$ cat src/rtl/tinyqv_bus_router.sv
// TinyQV data-bus router: combinational memory passthrough plus a registered,
// handshaked path to NUM_PERIPH peripheral ports. Define TINYQV_BUS_TIMEOUT_EN for the peripheral wait timeout.
module tinyqv_bus_router #(
    parameter int NUM_PERIPH     = 4,
    parameter int PSEL_LSB       = 24,
    parameter int TIMEOUT_CYCLES = 255
) (
    input  logic                    clk,
    input  logic                    rst,
    input  logic [27:0]             cpu_addr,
    input  logic [1:0]              cpu_write_n,
    input  logic [1:0]              cpu_read_n,
    input  logic [31:0]             cpu_data_out,
    output logic                    cpu_ready,
    output logic [31:0]             cpu_data_in,
    output logic                    bus_err,
    output logic [1:0]              mem_write_n,
    output logic [1:0]              mem_read_n,
    input  logic                    mem_ready,
    input  logic [31:0]             mem_data,
    output logic [27:0]             per_addr,
    output logic [31:0]             per_data_out,
    output logic [2*NUM_PERIPH-1:0] per_write_n,
    output logic [2*NUM_PERIPH-1:0] per_read_n,
    input  logic [NUM_PERIPH-1:0]   per_ready,
    input  logic [32*NUM_PERIPH-1:0] per_data_in
);

    if (NUM_PERIPH < 1 || NUM_PERIPH > 16) begin : g_bad_num_periph
        $error("NUM_PERIPH must be 1..16");
    end
    if (PSEL_LSB < 0 || PSEL_LSB > 24) begin : g_bad_psel_lsb
        $error("PSEL_LSB must be 0..24");
    end
    if (TIMEOUT_CYCLES < 1 || TIMEOUT_CYCLES > 65535) begin : g_bad_timeout
        $error("TIMEOUT_CYCLES must be 1..65535");
    end

    typedef enum logic [1:0] {IDLE, PERIPH, DONE} state_t;

    typedef struct packed {
        logic [1:0] write_n;
        logic [1:0] read_n;
    } strobe_t;

    state_t      state_q, state_d;
    logic [3:0]  sel_q, sel_d;
    strobe_t     stb_q, stb_d;
    logic [27:0] addr_q, addr_d;
    logic [31:0] wdata_q, wdata_d;
    logic [31:0] rdata_q, rdata_d;
    logic        err_q, err_d;

`ifdef TINYQV_BUS_TIMEOUT_EN
    localparam logic [15:0] TIMEOUT_LIM = 16'(TIMEOUT_CYCLES);
    logic [15:0] cnt_q, cnt_d;
`endif

    logic        req;
    logic        is_mem;
    logic        mapped;
    logic [3:0]  psel;
    strobe_t     cpu_stb;
    logic        sel_ready;
    logic [31:0] sel_rdata;

    assign psel   = cpu_addr[PSEL_LSB+3:PSEL_LSB];
    assign is_mem = (cpu_addr[27:25] == 3'b000);
    assign mapped = ({28'd0, psel} < 32'(NUM_PERIPH));
    assign req    = (cpu_write_n != 2'b11) || (cpu_read_n != 2'b11);

    // A write suppresses a simultaneous read so targets only ever see one strobe.
    assign cpu_stb.write_n = cpu_write_n;
    assign cpu_stb.read_n  = (cpu_write_n != 2'b11) ? 2'b11 : cpu_read_n;

    always_comb begin
        sel_ready = 1'b0;
        sel_rdata = '0;
        for (int i = 0; i < NUM_PERIPH; i++) begin
            if (sel_q == 4'(i)) begin
                sel_ready = per_ready[i];
                sel_rdata = per_data_in[32*i +: 32];
            end
        end
    end

    for (genvar i = 0; i < NUM_PERIPH; i++) begin : g_port
        assign per_write_n[2*i +: 2] = (state_q == PERIPH && sel_q == 4'(i)) ? stb_q.write_n : 2'b11;
        assign per_read_n[2*i +: 2]  = (state_q == PERIPH && sel_q == 4'(i)) ? stb_q.read_n  : 2'b11;
    end

    assign per_addr     = addr_q;
    assign per_data_out = wdata_q;

    assign mem_write_n = (state_q == IDLE && is_mem) ? cpu_stb.write_n : 2'b11;
    assign mem_read_n  = (state_q == IDLE && is_mem) ? cpu_stb.read_n  : 2'b11;

    always_comb begin
        cpu_ready   = 1'b0;
        cpu_data_in = rdata_q;
        bus_err     = 1'b0;
        if (state_q == IDLE && req && is_mem) begin
            cpu_ready   = mem_ready;
            cpu_data_in = mem_data;
        end else if (state_q == DONE) begin
            cpu_ready = 1'b1;
            bus_err   = err_q;
        end
    end

    always_comb begin
        state_d = state_q;
        sel_d   = sel_q;
        stb_d   = stb_q;
        addr_d  = addr_q;
        wdata_d = wdata_q;
        rdata_d = rdata_q;
        err_d   = err_q;
`ifdef TINYQV_BUS_TIMEOUT_EN
        cnt_d   = cnt_q;
`endif
        unique case (state_q)
            IDLE: begin
                if (req && !is_mem) begin
                    if (mapped) begin
                        state_d = PERIPH;
                        sel_d   = psel;
                        stb_d   = cpu_stb;
                        addr_d  = cpu_addr;
                        wdata_d = cpu_data_out;
                        err_d   = 1'b0;
`ifdef TINYQV_BUS_TIMEOUT_EN
                        cnt_d   = '0;
`endif
                    end else begin
                        state_d = DONE;
                        rdata_d = 32'hFFFF_FFFF;
                        err_d   = 1'b1;
                    end
                end
            end
            PERIPH: begin
                // A response on the limit cycle still counts as a normal completion.
                if (sel_ready) begin
                    state_d = DONE;
                    rdata_d = sel_rdata;
                    err_d   = 1'b0;
                end
`ifdef TINYQV_BUS_TIMEOUT_EN
                else if (cnt_q == TIMEOUT_LIM) begin
                    state_d = DONE;
                    rdata_d = 32'hFFFF_FFFF;
                    err_d   = 1'b1;
                end else begin
                    cnt_d = cnt_q + 16'd1;
                end
`endif
            end
            DONE:    state_d = IDLE;
            default: state_d = IDLE;
        endcase
    end

    always_ff @(posedge clk) begin
        if (rst) begin
            state_q <= IDLE;
            sel_q   <= '0;
            stb_q   <= '{write_n: 2'b11, read_n: 2'b11};
            addr_q  <= '0;
            wdata_q <= '0;
            rdata_q <= '0;
            err_q   <= 1'b0;
`ifdef TINYQV_BUS_TIMEOUT_EN
            cnt_q   <= '0;
`endif
        end else begin
            state_q <= state_d;
            sel_q   <= sel_d;
            stb_q   <= stb_d;
            addr_q  <= addr_d;
            wdata_q <= wdata_d;
            rdata_q <= rdata_d;
            err_q   <= err_d;
`ifdef TINYQV_BUS_TIMEOUT_EN
            cnt_q   <= cnt_d;
`endif
        end
    end

endmodule

$ cat config.mk
export PLATFORM = asap7
export DESIGN_NAME = tinyqv_bus_router
export DESIGN_NICKNAME = d
export VERILOG_FILES = /design/src/rtl/tinyqv_bus_router.sv
export SDC_FILE = /design/constraint.sdc
export NUM_CORES = 1
export LEC_CHECK = 0
export BUFFER_PORTS_ARGS = -buffer_cell BUFx2_ASAP7_75t_R
export CAP_MARGIN = 10
export CORE_ASPECT_RATIO = 0.7
export CORE_MARGIN = 2.5
export CORE_UTILIZATION = 50
export CORNER = BC
export DETAILED_ROUTE_END_ITERATION = 8
export PLACE_DENSITY = 0.94
export RECOVER_POWER = 50
export SLEW_MARGIN = 20
export SYNTH_ARGS = -nofsm -noshare
export SYNTH_HDL_FRONTEND = slang
export SYNTH_SLANG_ARGS = --single-unit
$ cat constraint.sdc
# times in ps, capacitances in fF
create_clock -name clk -period 410 [get_ports clk]
set_input_delay 102.5 -clock clk [delete_from_list [all_inputs] [get_ports clk]]
set_output_delay 102.5 -clock clk [all_outputs]
set_load 2 [all_outputs]
Yosys cells after proc, flatten, opt, wreduce, memory -nomap -nowiden
Cells that the tools add are included.
- flip-flop bits (word level): 103
- input port bits: 231
- output and inout bits: 114
- logic and storage cells: 73
- order comparisons: 1
- equal/unequal tests: 10
- muxes and demuxes: 36
- reduce and logical (&&, ||, !) cells: 18
- operators by type and width (operator ; count):
    $mux 32 ; 8
    $pmux 32 s2 ; 1
    $mux 2 ; 14
    $mux 1 ; 11
    $eq 4x2->1 const B ; 2
    $logic_and 1x1->1 ; 8
    $ne 2x2->1 const B ; 4
    $reduce_and 3->1 ; 2
    $eq 4x1->1 const B ; 1
    $logic_not 4->1 ; 1
    $lt 4x3->1 const B ; 1
    $pmux 2 s2 ; 1
    $reduce_and 4->1 ; 1
    $logic_not 3->1 ; 1
    $eq 2x1->1 const B ; 1
    $eq 2x2->1 const B ; 1
    $logic_not 2->1 ; 1
    $ne 2x1->1 const B ; 1
    $pmux 1 s2 ; 1
    $reduce_and 2->1 ; 1
    $reduce_bool 2->1 ; 1
    $logic_not 1->1 ; 1
    $logic_or 1x1->1 ; 1

Depth between registers and ports, before layout
Gate-level depths: netlist of the first run.
- word-level depth: 7
- depth in mapped cells: 8

Worst setup path before layout of the first run
OpenSTA, ideal clock, no wires.
- kind: input-to-output
- start: in cpu_addr[26]
- end: out cpu_data_in[10]
- arrival time: 227.4 ps
- data required time: 307.5 ps
- setup slack: 80.1 ps
- cell stages on the path: 6
- buffers on the path: 2
- cells stage by stage: OR3x2 -> NOR3x1 -> BUFx2 -> BUFx3 -> NOR2x1 -> AO21x1
- word-level cells in the longest chain between the ends: 3
- ends and longest elaborated chain (element ; RTL line ; text):
    from (decl) ; 10 ; input logic [27:0] cpu_addr,
    $logic_not 3->1 ; 68 ; assign is_mem = (cpu_addr[27:25] == 3'b000);
    $logic_and 1x1->1 ; 102 ; if (state_q == IDLE && req && is_mem) begin
    $mux 32 ; 102 ;
    to (decl) ; 15 ; output logic [31:0] cpu_data_in,
No other way between the ends.

Worst setup path after layout of the first run
- start: reg sel_q[3]
- end: out per_write_n[7]
- word-level cells in the longest chain between the ends: 3
- ends and longest elaborated chain (element ; RTL line ; text):
    from (decl) ; 47 ; logic [3:0] sel_q, sel_d;
    from (signal assigned) ; 178 ; sel_q <= sel_d;
    $eq 4x2->1 ; 88 ; assign per_write_n[2*i +: 2] = (state_q == PERIPH && sel_q == 4'(i)) ? stb_q.write_n : 2'b11;
    $logic_and 1x1->1 ; 88 ;
    $mux 2 ; 88 ;
    to (decl) ; 23 ; output logic [2*NUM_PERIPH-1:0] per_write_n,
No other way between the ends.

==> results of run 1 <==
## layout by cell type, fill, tap and decap left out
cell type,instances
BUFx2,347
NAND2x1,112
DFFHQNx1,99
OA211x2,89
AO21x1,70
INVx1,65
NOR2x1,35
AO22x1,33
AO221x1,33
BUFx4,9
AND3x1,8
OR3x1,7
AND2x2,5
BUFx3,5
AOI21x1,4
BUFx6f,4
OR4x1,2
OA21x2,2
OR2x2,2
CKINVDCx5p33,2
OR3x2,1
AND2x4,1
AND4x1,1
NOR3x2,1
AND3x2,1
OAI21x1,1
INVx5,1
INVx8,1
INVx6,1
CKINVDCx8,1
BUFx12,1
## per-stage QoR
stage                     power (uW)  setup slack (ps)  hold WS (ps)  instances
after detailed placement         732              43.8          45.8       1004
final                            950              35.6          44.6       1020
after global routing             978              22.6          46.2       1020
after floorplan                  637              80.1          43.1        632
after global placement           728              47.0          44.4       1004
after CTS                        953              40.3          46.5       1020
## sequential cells by signal, indices dropped and copies added (netlist names)
name	flops
state_q	2
rdata_q	32
per_data_out	32
err_q	1
sel_q	4
per_addr	24
stb_q	4
## final cells by class
cell class	instances	share of cell area, %
Inverter	65	2.71
Multi-Input combinational cell	408	40.2
Sequential cell	99	27.5
Clock buffer	10	1.10
Tap cell	76	2.11
Timing Repair Buffer	356	25.1
Clock inverter	6	1.26
## cell usage after synthesis (4+ instances only)
| library cell | count | area share (%) |
|---|---|---|
| BUFx2 | 38 | 3.5 |
| AO21x1 | 70 | 7.8 |
| DFFHQNx1 | 99 | 37 |
| AND3x1 | 7 | 0.78 |
| OA211x2 | 89 | 13 |
| AOI21x1 | 4 | 0.59 |
| AO221x1 | 33 | 6.1 |
| AND2x2 | 5 | 0.55 |
| AO22x1 | 33 | 5.5 |
| INVx1 | 63 | 3.5 |
| NOR2x1 | 35 | 3.9 |
| OR3x1 | 7 | 0.78 |
| NAND2x1 | 112 | 12 |
| BUFx3 | 17 | 1.9 |
## worst max-delay path by stage
stage | slack, ps | end | cells after the start | startpoint
CTS | 40 | cpu_data_in[8] | 7 | state_q[0]$_SDFFE_PP0P_
floorplan | 80 | cpu_data_in[10] | 6 | cpu_addr[26]
finish | 36 | per_write_n[7] | 5 | sel_q[3]$_SDFFE_PP0P_
detailed placement | 44 | cpu_data_in[8] | 7 | cpu_write_n[0]
global route | 23 | per_read_n[7] | 5 | sel_q[3]$_SDFFE_PP0P_
global placement | 47 | cpu_data_in[10] | 7 | cpu_write_n[0]
## layer usage
metal	track usage (%)	share of wire (%)	vias to the layer above
M7	0	0	-
M3	16.6	37	675
M6	0	0	0
M4	8.79	18	229
M5	9.01	15	0
M1	-	-	2831
M2	18.0	30	3685
## kinds of logic after synthesis
family / count (synthesis) / share of synthesized area, %
buf+inv: 125 / 10.2
simple gates: 176 / 19.8
flops: 99 / 36.6
compound gates: 232 / 33.5
## critical path, stage by stage, from the launching register on
cell      delay [ps]
DFFHQNx1          43
AND2x4            30
AND3x1            71
AND2x2            45
NAND2x1           10
BUFx2             18
## power by group
group	leakage, uW	total (uW)	switching, uW	internal [uW]
sequential	0.0158	435	28.4	406
combinational	0.0455	283	129	154
clock	0.00155	232	147	85.4
==> out/metrics.cfg, run 1 <==
[run_status]
status=completed

[die]
ios=345
rows=38
die_x_um=20.0
die_h_um=15.5
dieArea_um2=311
core_area_um2=153
start_util_pct=51.5

[finish]
area_growth_syn_to_layout_pct=32.8
nets=1170
seqCellArea_um2=28.9
design_area_um2=105
final_util_pct=68.3
nFillCells=770
diodes=0
drive_gt1_share_pct=50.2
multi_input_area_um2=42.2

[timing]
slew_violations=0
rsz0062_at_grt=no
maxSlewHeadroom_pct=42.1
fin_skew_ps=3.80
period_share_pct=91.3
max_freq_ghz=2.67
min_period_ps=374
worstMarginPinSlew_ps=185
setup_viol=0
fin_tns_setup_ps=0
finalHoldViolCount=0

[power]
ir_drop_mv=4.33
cellPowerDensity_nw_per_um2=9060
leakage_uw=0.0628

[job]
cap_violations=0

[cts]
cts.clk_slew.worst_paths_ps=24
cts_resized=0
hold_buffers=0
clk_latency_ps=50
clk_path_buf_depth=2
cts-buffers-inserted=9
cts_setup_buffers=0
clockRootBuffer=BUFx4
tritoncts=built
cts_sinks=99
htree_levels=3

[synth]
syn_avg_cell_area_um2=0.125
ys_types=27
synth-seq-area-share_pct=36.6
synthCells=632
synth-main-ff-cell=DFFHQNx1
synth.cell_area_um2=79.0
syn_nets=863
ys_seq_elements=99
synth_warnings=1
async_flop_share_pct=0

[worst_setup_path]
critPathLaunchType=flip-flop
rr_worst_depth=7
worst_r2r_endpoint=rdata_q[31]$_SDFFE_PP0P_
arrival_ps=272
setup.worst_path.class=flip-flop to output port
crit_required_ps=308
crit_fanout=37
worstSetupEndpointType=output port
ff2ff_setup_slack_ps=85
worstReg2RegStart=sel_q[2]$_SDFFE_PP0P_

[route]
vias_per_cell=7.27
avgRoutedWirePerCell_um=2.73
drt_iter0_markers=214
first_pass_iters=4
wl_m3_mm=1.04
final_antenna_net_count=0
wirelength_mm=2.79
via_count=7420
wl_m2_um=829
post-route-drc-count=0
route.m4.wl_um=507

[min_path]
min_path_cells=1
hold_start=sel_q[1]$_SDFFE_PP0P_
hold_end=sel_q[1]$_SDFFE_PP0P_
min_path_type=flip-flop to flip-flop

[placed_design]
place_area_um2=103
io_buffer_count=344
gp_congestion=0.554
dpl.hpwl_mm=2.30

[global_routing]
grt_pass1_vias=7057
grt_max_degree=68
track_usage_pct=10.4
overflow=0
grt_pass1_wl_mm=4.07

Note: power is estimated with default switching activity, not from simulation.
==> inputs of run 2 (changes only) <==
Settings changed: PLACE_DENSITY 0.94 to not set, PLACE_DENSITY_LB_ADDON set to 0.15.
==> run 2 against run 1 <==
Against the previous run:
- sequential cell count did not move
- wire length fell by 0.65%
- core utilization fell by 0.65 points
- clock power fell by 10%
- first-iteration DRC count rose by 48%
- clock skew rose by 0.44 ps
- global-route usage fell by 0.13 points
- hold slack got worse by 0.17 ps
- register-to-register slack got worse by 31 ps
- via count rose by 0.13%
- critical path depth did not move
- critical path type unchanged
- critical endpoint is now per_write_n[1]
- largest cell class unchanged
==> out/metrics.cfg, run 2 (same netlist as run 1, synthesis figures left out) <==
[cts]
cts.clk_slew.worst_paths_ps=23  ; about the same
htree_levels=3  ; unchanged
cts_sinks=99  ; unchanged
clk_path_buf_depth=2  ; unchanged
clockRootBuffer=BUFx4
cts-buffers-inserted=9  ; unchanged
clk_latency_ps=50  ; about the same
cts_resized=0  ; unchanged
tritoncts=built
hold_buffers=0  ; unchanged
cts_setup_buffers=0  ; unchanged

[finish]
nets=1170  ; unchanged
area_growth_syn_to_layout_pct=31.5
drive_gt1_share_pct=50.2  ; -0.053 points
final_common_cell=BUFx2
mostFrequentLayoutCells=349 x BUFx2, 112 x NAND2x1, 99 x DFFHQNx1
final_util_pct=67.7  ; -0.65 points
diodes=0  ; unchanged

[timing]
setup_viol=0  ; unchanged
rsz0062_at_grt=no
slew_violations=0  ; unchanged
fin_skew_ps=4.23  ; +0.439 ps
min_period_ps=387  ; +12.1 ps
period_share_pct=94.3  ; +3.0 points
fin_tns_setup_ps=0  ; unchanged
worstMarginPinSlew_ps=233  ; +47.5 ps
max_freq_ghz=2.59  ; -3.1%
finalHoldViolCount=0  ; unchanged
maxSlewHeadroom_pct=27.2  ; -15 points
whs_ps=44.5  ; -0.175 ps

[route]
via_count=7430  ; +0.13%
first_pass_iters=4  ; unchanged
vias_per_cell=7.29  ; +0.23%
drt_iter0_markers=316  ; +48%
avgRoutedWirePerCell_um=2.72  ; -0.55%
wirelength_mm=2.77  ; -0.65%
post-route-drc-count=0  ; unchanged
final_antenna_net_count=0  ; unchanged

[worst_setup_path]
crit_family=simple AND/OR/NAND/NOR gates
critPathBufInv=1  ; unchanged
critPathLaunchType=flip-flop
setup.worst_path.class=flip-flop to output port
crit_slowest_cell=AND3x1
slowest_delay_ps=87  ; +16 ps
crit_required_ps=308  ; about the same
path_cells=AND2x4 > AND3x1 > AND2x2 > NAND2x1 > BUFx2
worstSetupEndpointType=output port
arrival_ps=284  ; +12 ps
crit_fanout=37  ; unchanged

[global_routing]
grt_use_m3_pct=16.2  ; -0.40 points
grt_use_m4_pct=8.55  ; -0.25 points
grt_pass1_vias=7142  ; +1.2%
grt_busiest_layer=M2
grt_max_degree=84  ; +24%
grtUsagem2_pct=18.3  ; +0.27 points
grt_pass1_wl_mm=4.02  ; -1.2%
overflow=0  ; unchanged
track_usage_pct=10.3  ; -0.13 points

[job]
cap_violations=0  ; unchanged

[min_path]
min_path_type=flip-flop to flip-flop

[die]
die_h_um=15.5  ; unchanged
start_util_pct=51.5  ; unchanged
die_x_um=20.0  ; unchanged
rows=38  ; unchanged
core_area_um2=153  ; unchanged
ios=345  ; unchanged
dieArea_um2=311  ; unchanged

[run_status]
status=completed

[placed_design]
io_buffer_count=344  ; unchanged
dpl.hpwl_mm=2.27  ; -0.97%
gp_congestion=0.564  ; +1.9%

[power]
leakage_uw=0.0624  ; -0.77%
cellPowerDensity_nw_per_um2=8890  ; -1.8%
ir_drop_mv=4.01  ; -7.4%

-- run 2: cell count changes in the layout (fill, tap and decap cells not counted), sizes merged --
cell     delta
CKINVDC     -3
BUF         -1
INV         +3
-- run 2: final timing paths --
kind	startpoint	to	slack (ps)	cells past startpoint
max	sel_q[2]$_SDFFE_PP0P_	per_write_n[1]	23	5
min	sel_q[1]$_SDFFE_PP0P_	sel_q[1]$_SDFFE_PP0P_	44	1
max reg2reg	sel_q[2]$_SDFFE_PP0P_	rdata_q[28]$_SDFFE_PP0P_	54	7
min reg2reg	sel_q[1]$_SDFFE_PP0P_	sel_q[1]$_SDFFE_PP0P_	44	1
-- run 2: cell type report --
cell class | count | area (um2)
Tap cell | 76 | 2.22
Clock inverter | 6 | 0.714
Fill cell | 847 | 49.6
Timing Repair Buffer | 356 | 26.2
Multi-Input combinational cell | 408 | 42.2
Inverter | 65 | 2.84
Clock buffer | 9 | 0.919
Sequential cell | 99 | 28.9
-- run 2: worst register-to-register path: stages (launching register included) --
cell,delay (ps)
DFFHQNx1,44
AND2x4,33
AND3x1,89
AO221x1,45
OAI21x1,33
BUFx6f,33
NAND2x1,50
OA211x2,22
-- run 2: metrics by stage --
step	setup slack, ps	std cells	area (um2)	total power (uW)
5_1_grt	14.0	1019	104	952
3_3_place_gp	43.6	1004	102	726
6_report	23.4	1019	104	924
3_5_place_dp	39.2	1004	102	729
4_1_cts	37.6	1019	104	928
2_1_floorplan	80.1	632	79.0	637
-- run 2: where the power goes --
part	total, uW	leakage, uW	switching (uW)	internal (uW)
registers	434	0.0158	28.0	406
clock network	208	0.00129	140	68.0
logic	282	0.0453	129	153
total	924	0.0624	297	627
-- run 2: per-layer routing --
metal  vias up  routed length (um)
M7           -                   0
M6           2                   0
M5           4                 398
M4         240                 485
M3         672                1030
M2        3682                 857
M1        2830                   -
==> inputs of run 3 (changes only) <==
Settings changed: CORE_MARGIN 2.5 to not set, HOLD_SLACK_MARGIN set to 10.0, RECOVER_POWER 50 to not set.
==> run 3 against run 2 <==
Against the previous run:
- global-route usage grew 2.3 points
- worst setup slack gained 5.5 ps
- critical endpoint is now cpu_data_in[5]
- fmax grew 1.4%
- clock-buffer cell count grew 1
- sequential power is essentially flat
- non-clock buffer count grew 1
- sequential share of layout area shrank 0.39 points
- hold slack gained 1.2 ps
- largest cell class unchanged
- die area shrank 31%
- largest power group unchanged
- cell count grew 0.20%
- clock skew shrank 1.4 ps
- critical path type unchanged
- register-to-register slack gained 39 ps
==> out/metrics.cfg, run 3 (same netlist as run 1, synthesis figures left out) <==
[route]
first_pass_iters=4  ; unchanged
via_count=7376  ; -0.73%
post-route-drc-count=0  ; unchanged
drt_iter0_markers=200  ; -37%
wl_m3_um=944  ; -8.1%
wirelength_mm=2.28  ; -18%
route.m4.wl_um=369  ; -24%
vias_per_cell=7.22  ; -0.92%
wl_m2_um=736  ; -14%
avgRoutedWirePerCell_um=2.23  ; -18%
final_antenna_net_count=0  ; unchanged

[placed_design]
io_buffer_count=344  ; unchanged
dpl.hpwl_mm=1.80  ; -21%
gp_congestion=0.597  ; +5.7%
dp_slack_ps=48.5  ; +9.28 ps

[die]
start_util_pct=51.5  ; unchanged
rows=38  ; unchanged
die_x_um=17.0  ; -15%
core_area_um2=153  ; unchanged
dieArea_um2=213  ; -31%
ios=345  ; unchanged
die_h_um=12.5  ; -19%

[timing]
fin_tns_setup_ps=0  ; unchanged
period_share_pct=93.0  ; -1.3 points
max_freq_ghz=2.62  ; +1.4%
rsz0062_at_grt=no
maxSlewHeadroom_pct=57.7  ; +30 points
setup_viol=0  ; unchanged
finalHoldViolCount=0  ; unchanged
whs_ps=45.7  ; +1.20 ps
setup_ws_ps=28.9  ; +5.46 ps
fin_skew_ps=2.83  ; -1.40 ps
min_period_ps=381  ; -5.46 ps
worstMarginPinSlew_ps=135  ; -97.5 ps
slew_violations=0  ; unchanged

[global_routing]
grt_pass1_vias=7111  ; -0.43%
overflow=0  ; unchanged
grt_pass1_wl_mm=3.46  ; -14%
track_usage_pct=12.6  ; +2.3 points
grt_max_degree=57  ; -32%

[power]
cellPowerDensity_nw_per_um2=9000  ; +1.2%
ir_drop_mv=3.70  ; -7.6%
leakage_uw=0.0633  ; +1.6%
total_power_uw=949  ; +2.7%

[finish]
final_common_cell=BUFx2
nFillCells=826  ; -2.5%
mostFrequentLayoutCells=344 x BUFx2, 112 x NAND2x1, 99 x DFFHQNx1
drive_gt1_share_pct=50.6  ; +0.42 points
nets=1171  ; +0.085%
multi_input_area_um2=42.2  ; +0.10%
seqCellArea_um2=28.9  ; unchanged
diodes=0  ; unchanged
area_growth_syn_to_layout_pct=33.4

[cts]
hold_buffers=0  ; unchanged
clk_latency_ps=49  ; about the same
cts_sinks=99  ; unchanged
cts-buffers-inserted=9  ; unchanged
cts_setup_buffers=0  ; unchanged
cts.clk_slew.worst_paths_ps=23  ; about the same
clk_path_buf_depth=2  ; unchanged
htree_levels=3  ; unchanged
cts_resized=0  ; unchanged
clockRootBuffer=BUFx4
tritoncts=built

[run_status]
status=completed

[worst_setup_path]
critPathLaunchType=flip-flop
arrival_ps=279  ; -5 ps
worstSetupEndpointType=output port
crit_fanout=46  ; +24%
crit_required_ps=308  ; about the same
setup.worst_path.class=flip-flop to output port

[min_path]
min_path_type=flip-flop to flip-flop

[job]
cap_violations=0  ; unchanged

## run 3: changes by cell type in the layout (fill, tap and decap cells not counted), sizes merged
| cell | delta |
|---|---|
| BUF | +2 |
| INV | -4 |
| CKINVDC | +4 |
## run 3: critical path, stage by stage (launching register included)
cell,delay (ps)
DFFHQNx1,55
NAND2x1,13
OR3x2,37
NOR3x2,13
BUFx6f,21
NOR2x1,17
AO21x1,18
BUFx2,16
## run 3: power by group
part / switching (uW) / internal [uW] / leakage [uW]
Clock: 146 / 85.7 / 0.00155
Combinational: 127 / 154 / 0.0460
Sequential: 29.0 / 406 / 0.0158
Total: 303 / 646 / 0.0633
## run 3: path summary, 6_finish.rpt
| path | from | endpoint | slack (ps) | depth (start not counted) |
|---|---|---|---|---|
| setup / recovery | state_q[0]$_SDFFE_PP0P_ | cpu_data_in[5] | 29 | 7 |
| hold / removal | sel_q[2]$_SDFFE_PP0P_ | sel_q[2]$_SDFFE_PP0P_ | 46 | 2 |
| setup reg to reg | sel_q[2]$_SDFFE_PP0P_ | rdata_q[28]$_SDFFE_PP0P_ | 93 | 7 |
| hold reg to reg | sel_q[2]$_SDFFE_PP0P_ | sel_q[2]$_SDFFE_PP0P_ | 46 | 2 |
## run 3: through the flow
step	area [um2]	utilization (%)	std cells
finish	105	68.7	1021
global route	105	68.7	1021
CTS	105	68.7	1021
detailed placement	103	66.9	1005
global placement	103	66.9	1005
floorplan	79.0	-	632
## run 3: layer usage
metal / global-route usage (%) / part of all wire [%]
M4: 7.03 / 16
M7: 0 / 0
M6: 0 / 0
M2: 26.1 / 32
M5: 6.33 / 10
M3: 22.9 / 41
## run 3: final cells by class
type / count / share of cell area, %
clock buffers: 10 / 1.09
clock inverters: 6 / 1.47
inverters: 65 / 2.73
multi-input cells: 408 / 40.1
flip-flops and latches: 99 / 27.4
well taps: 76 / 2.10
repair buffers: 357 / 25.2
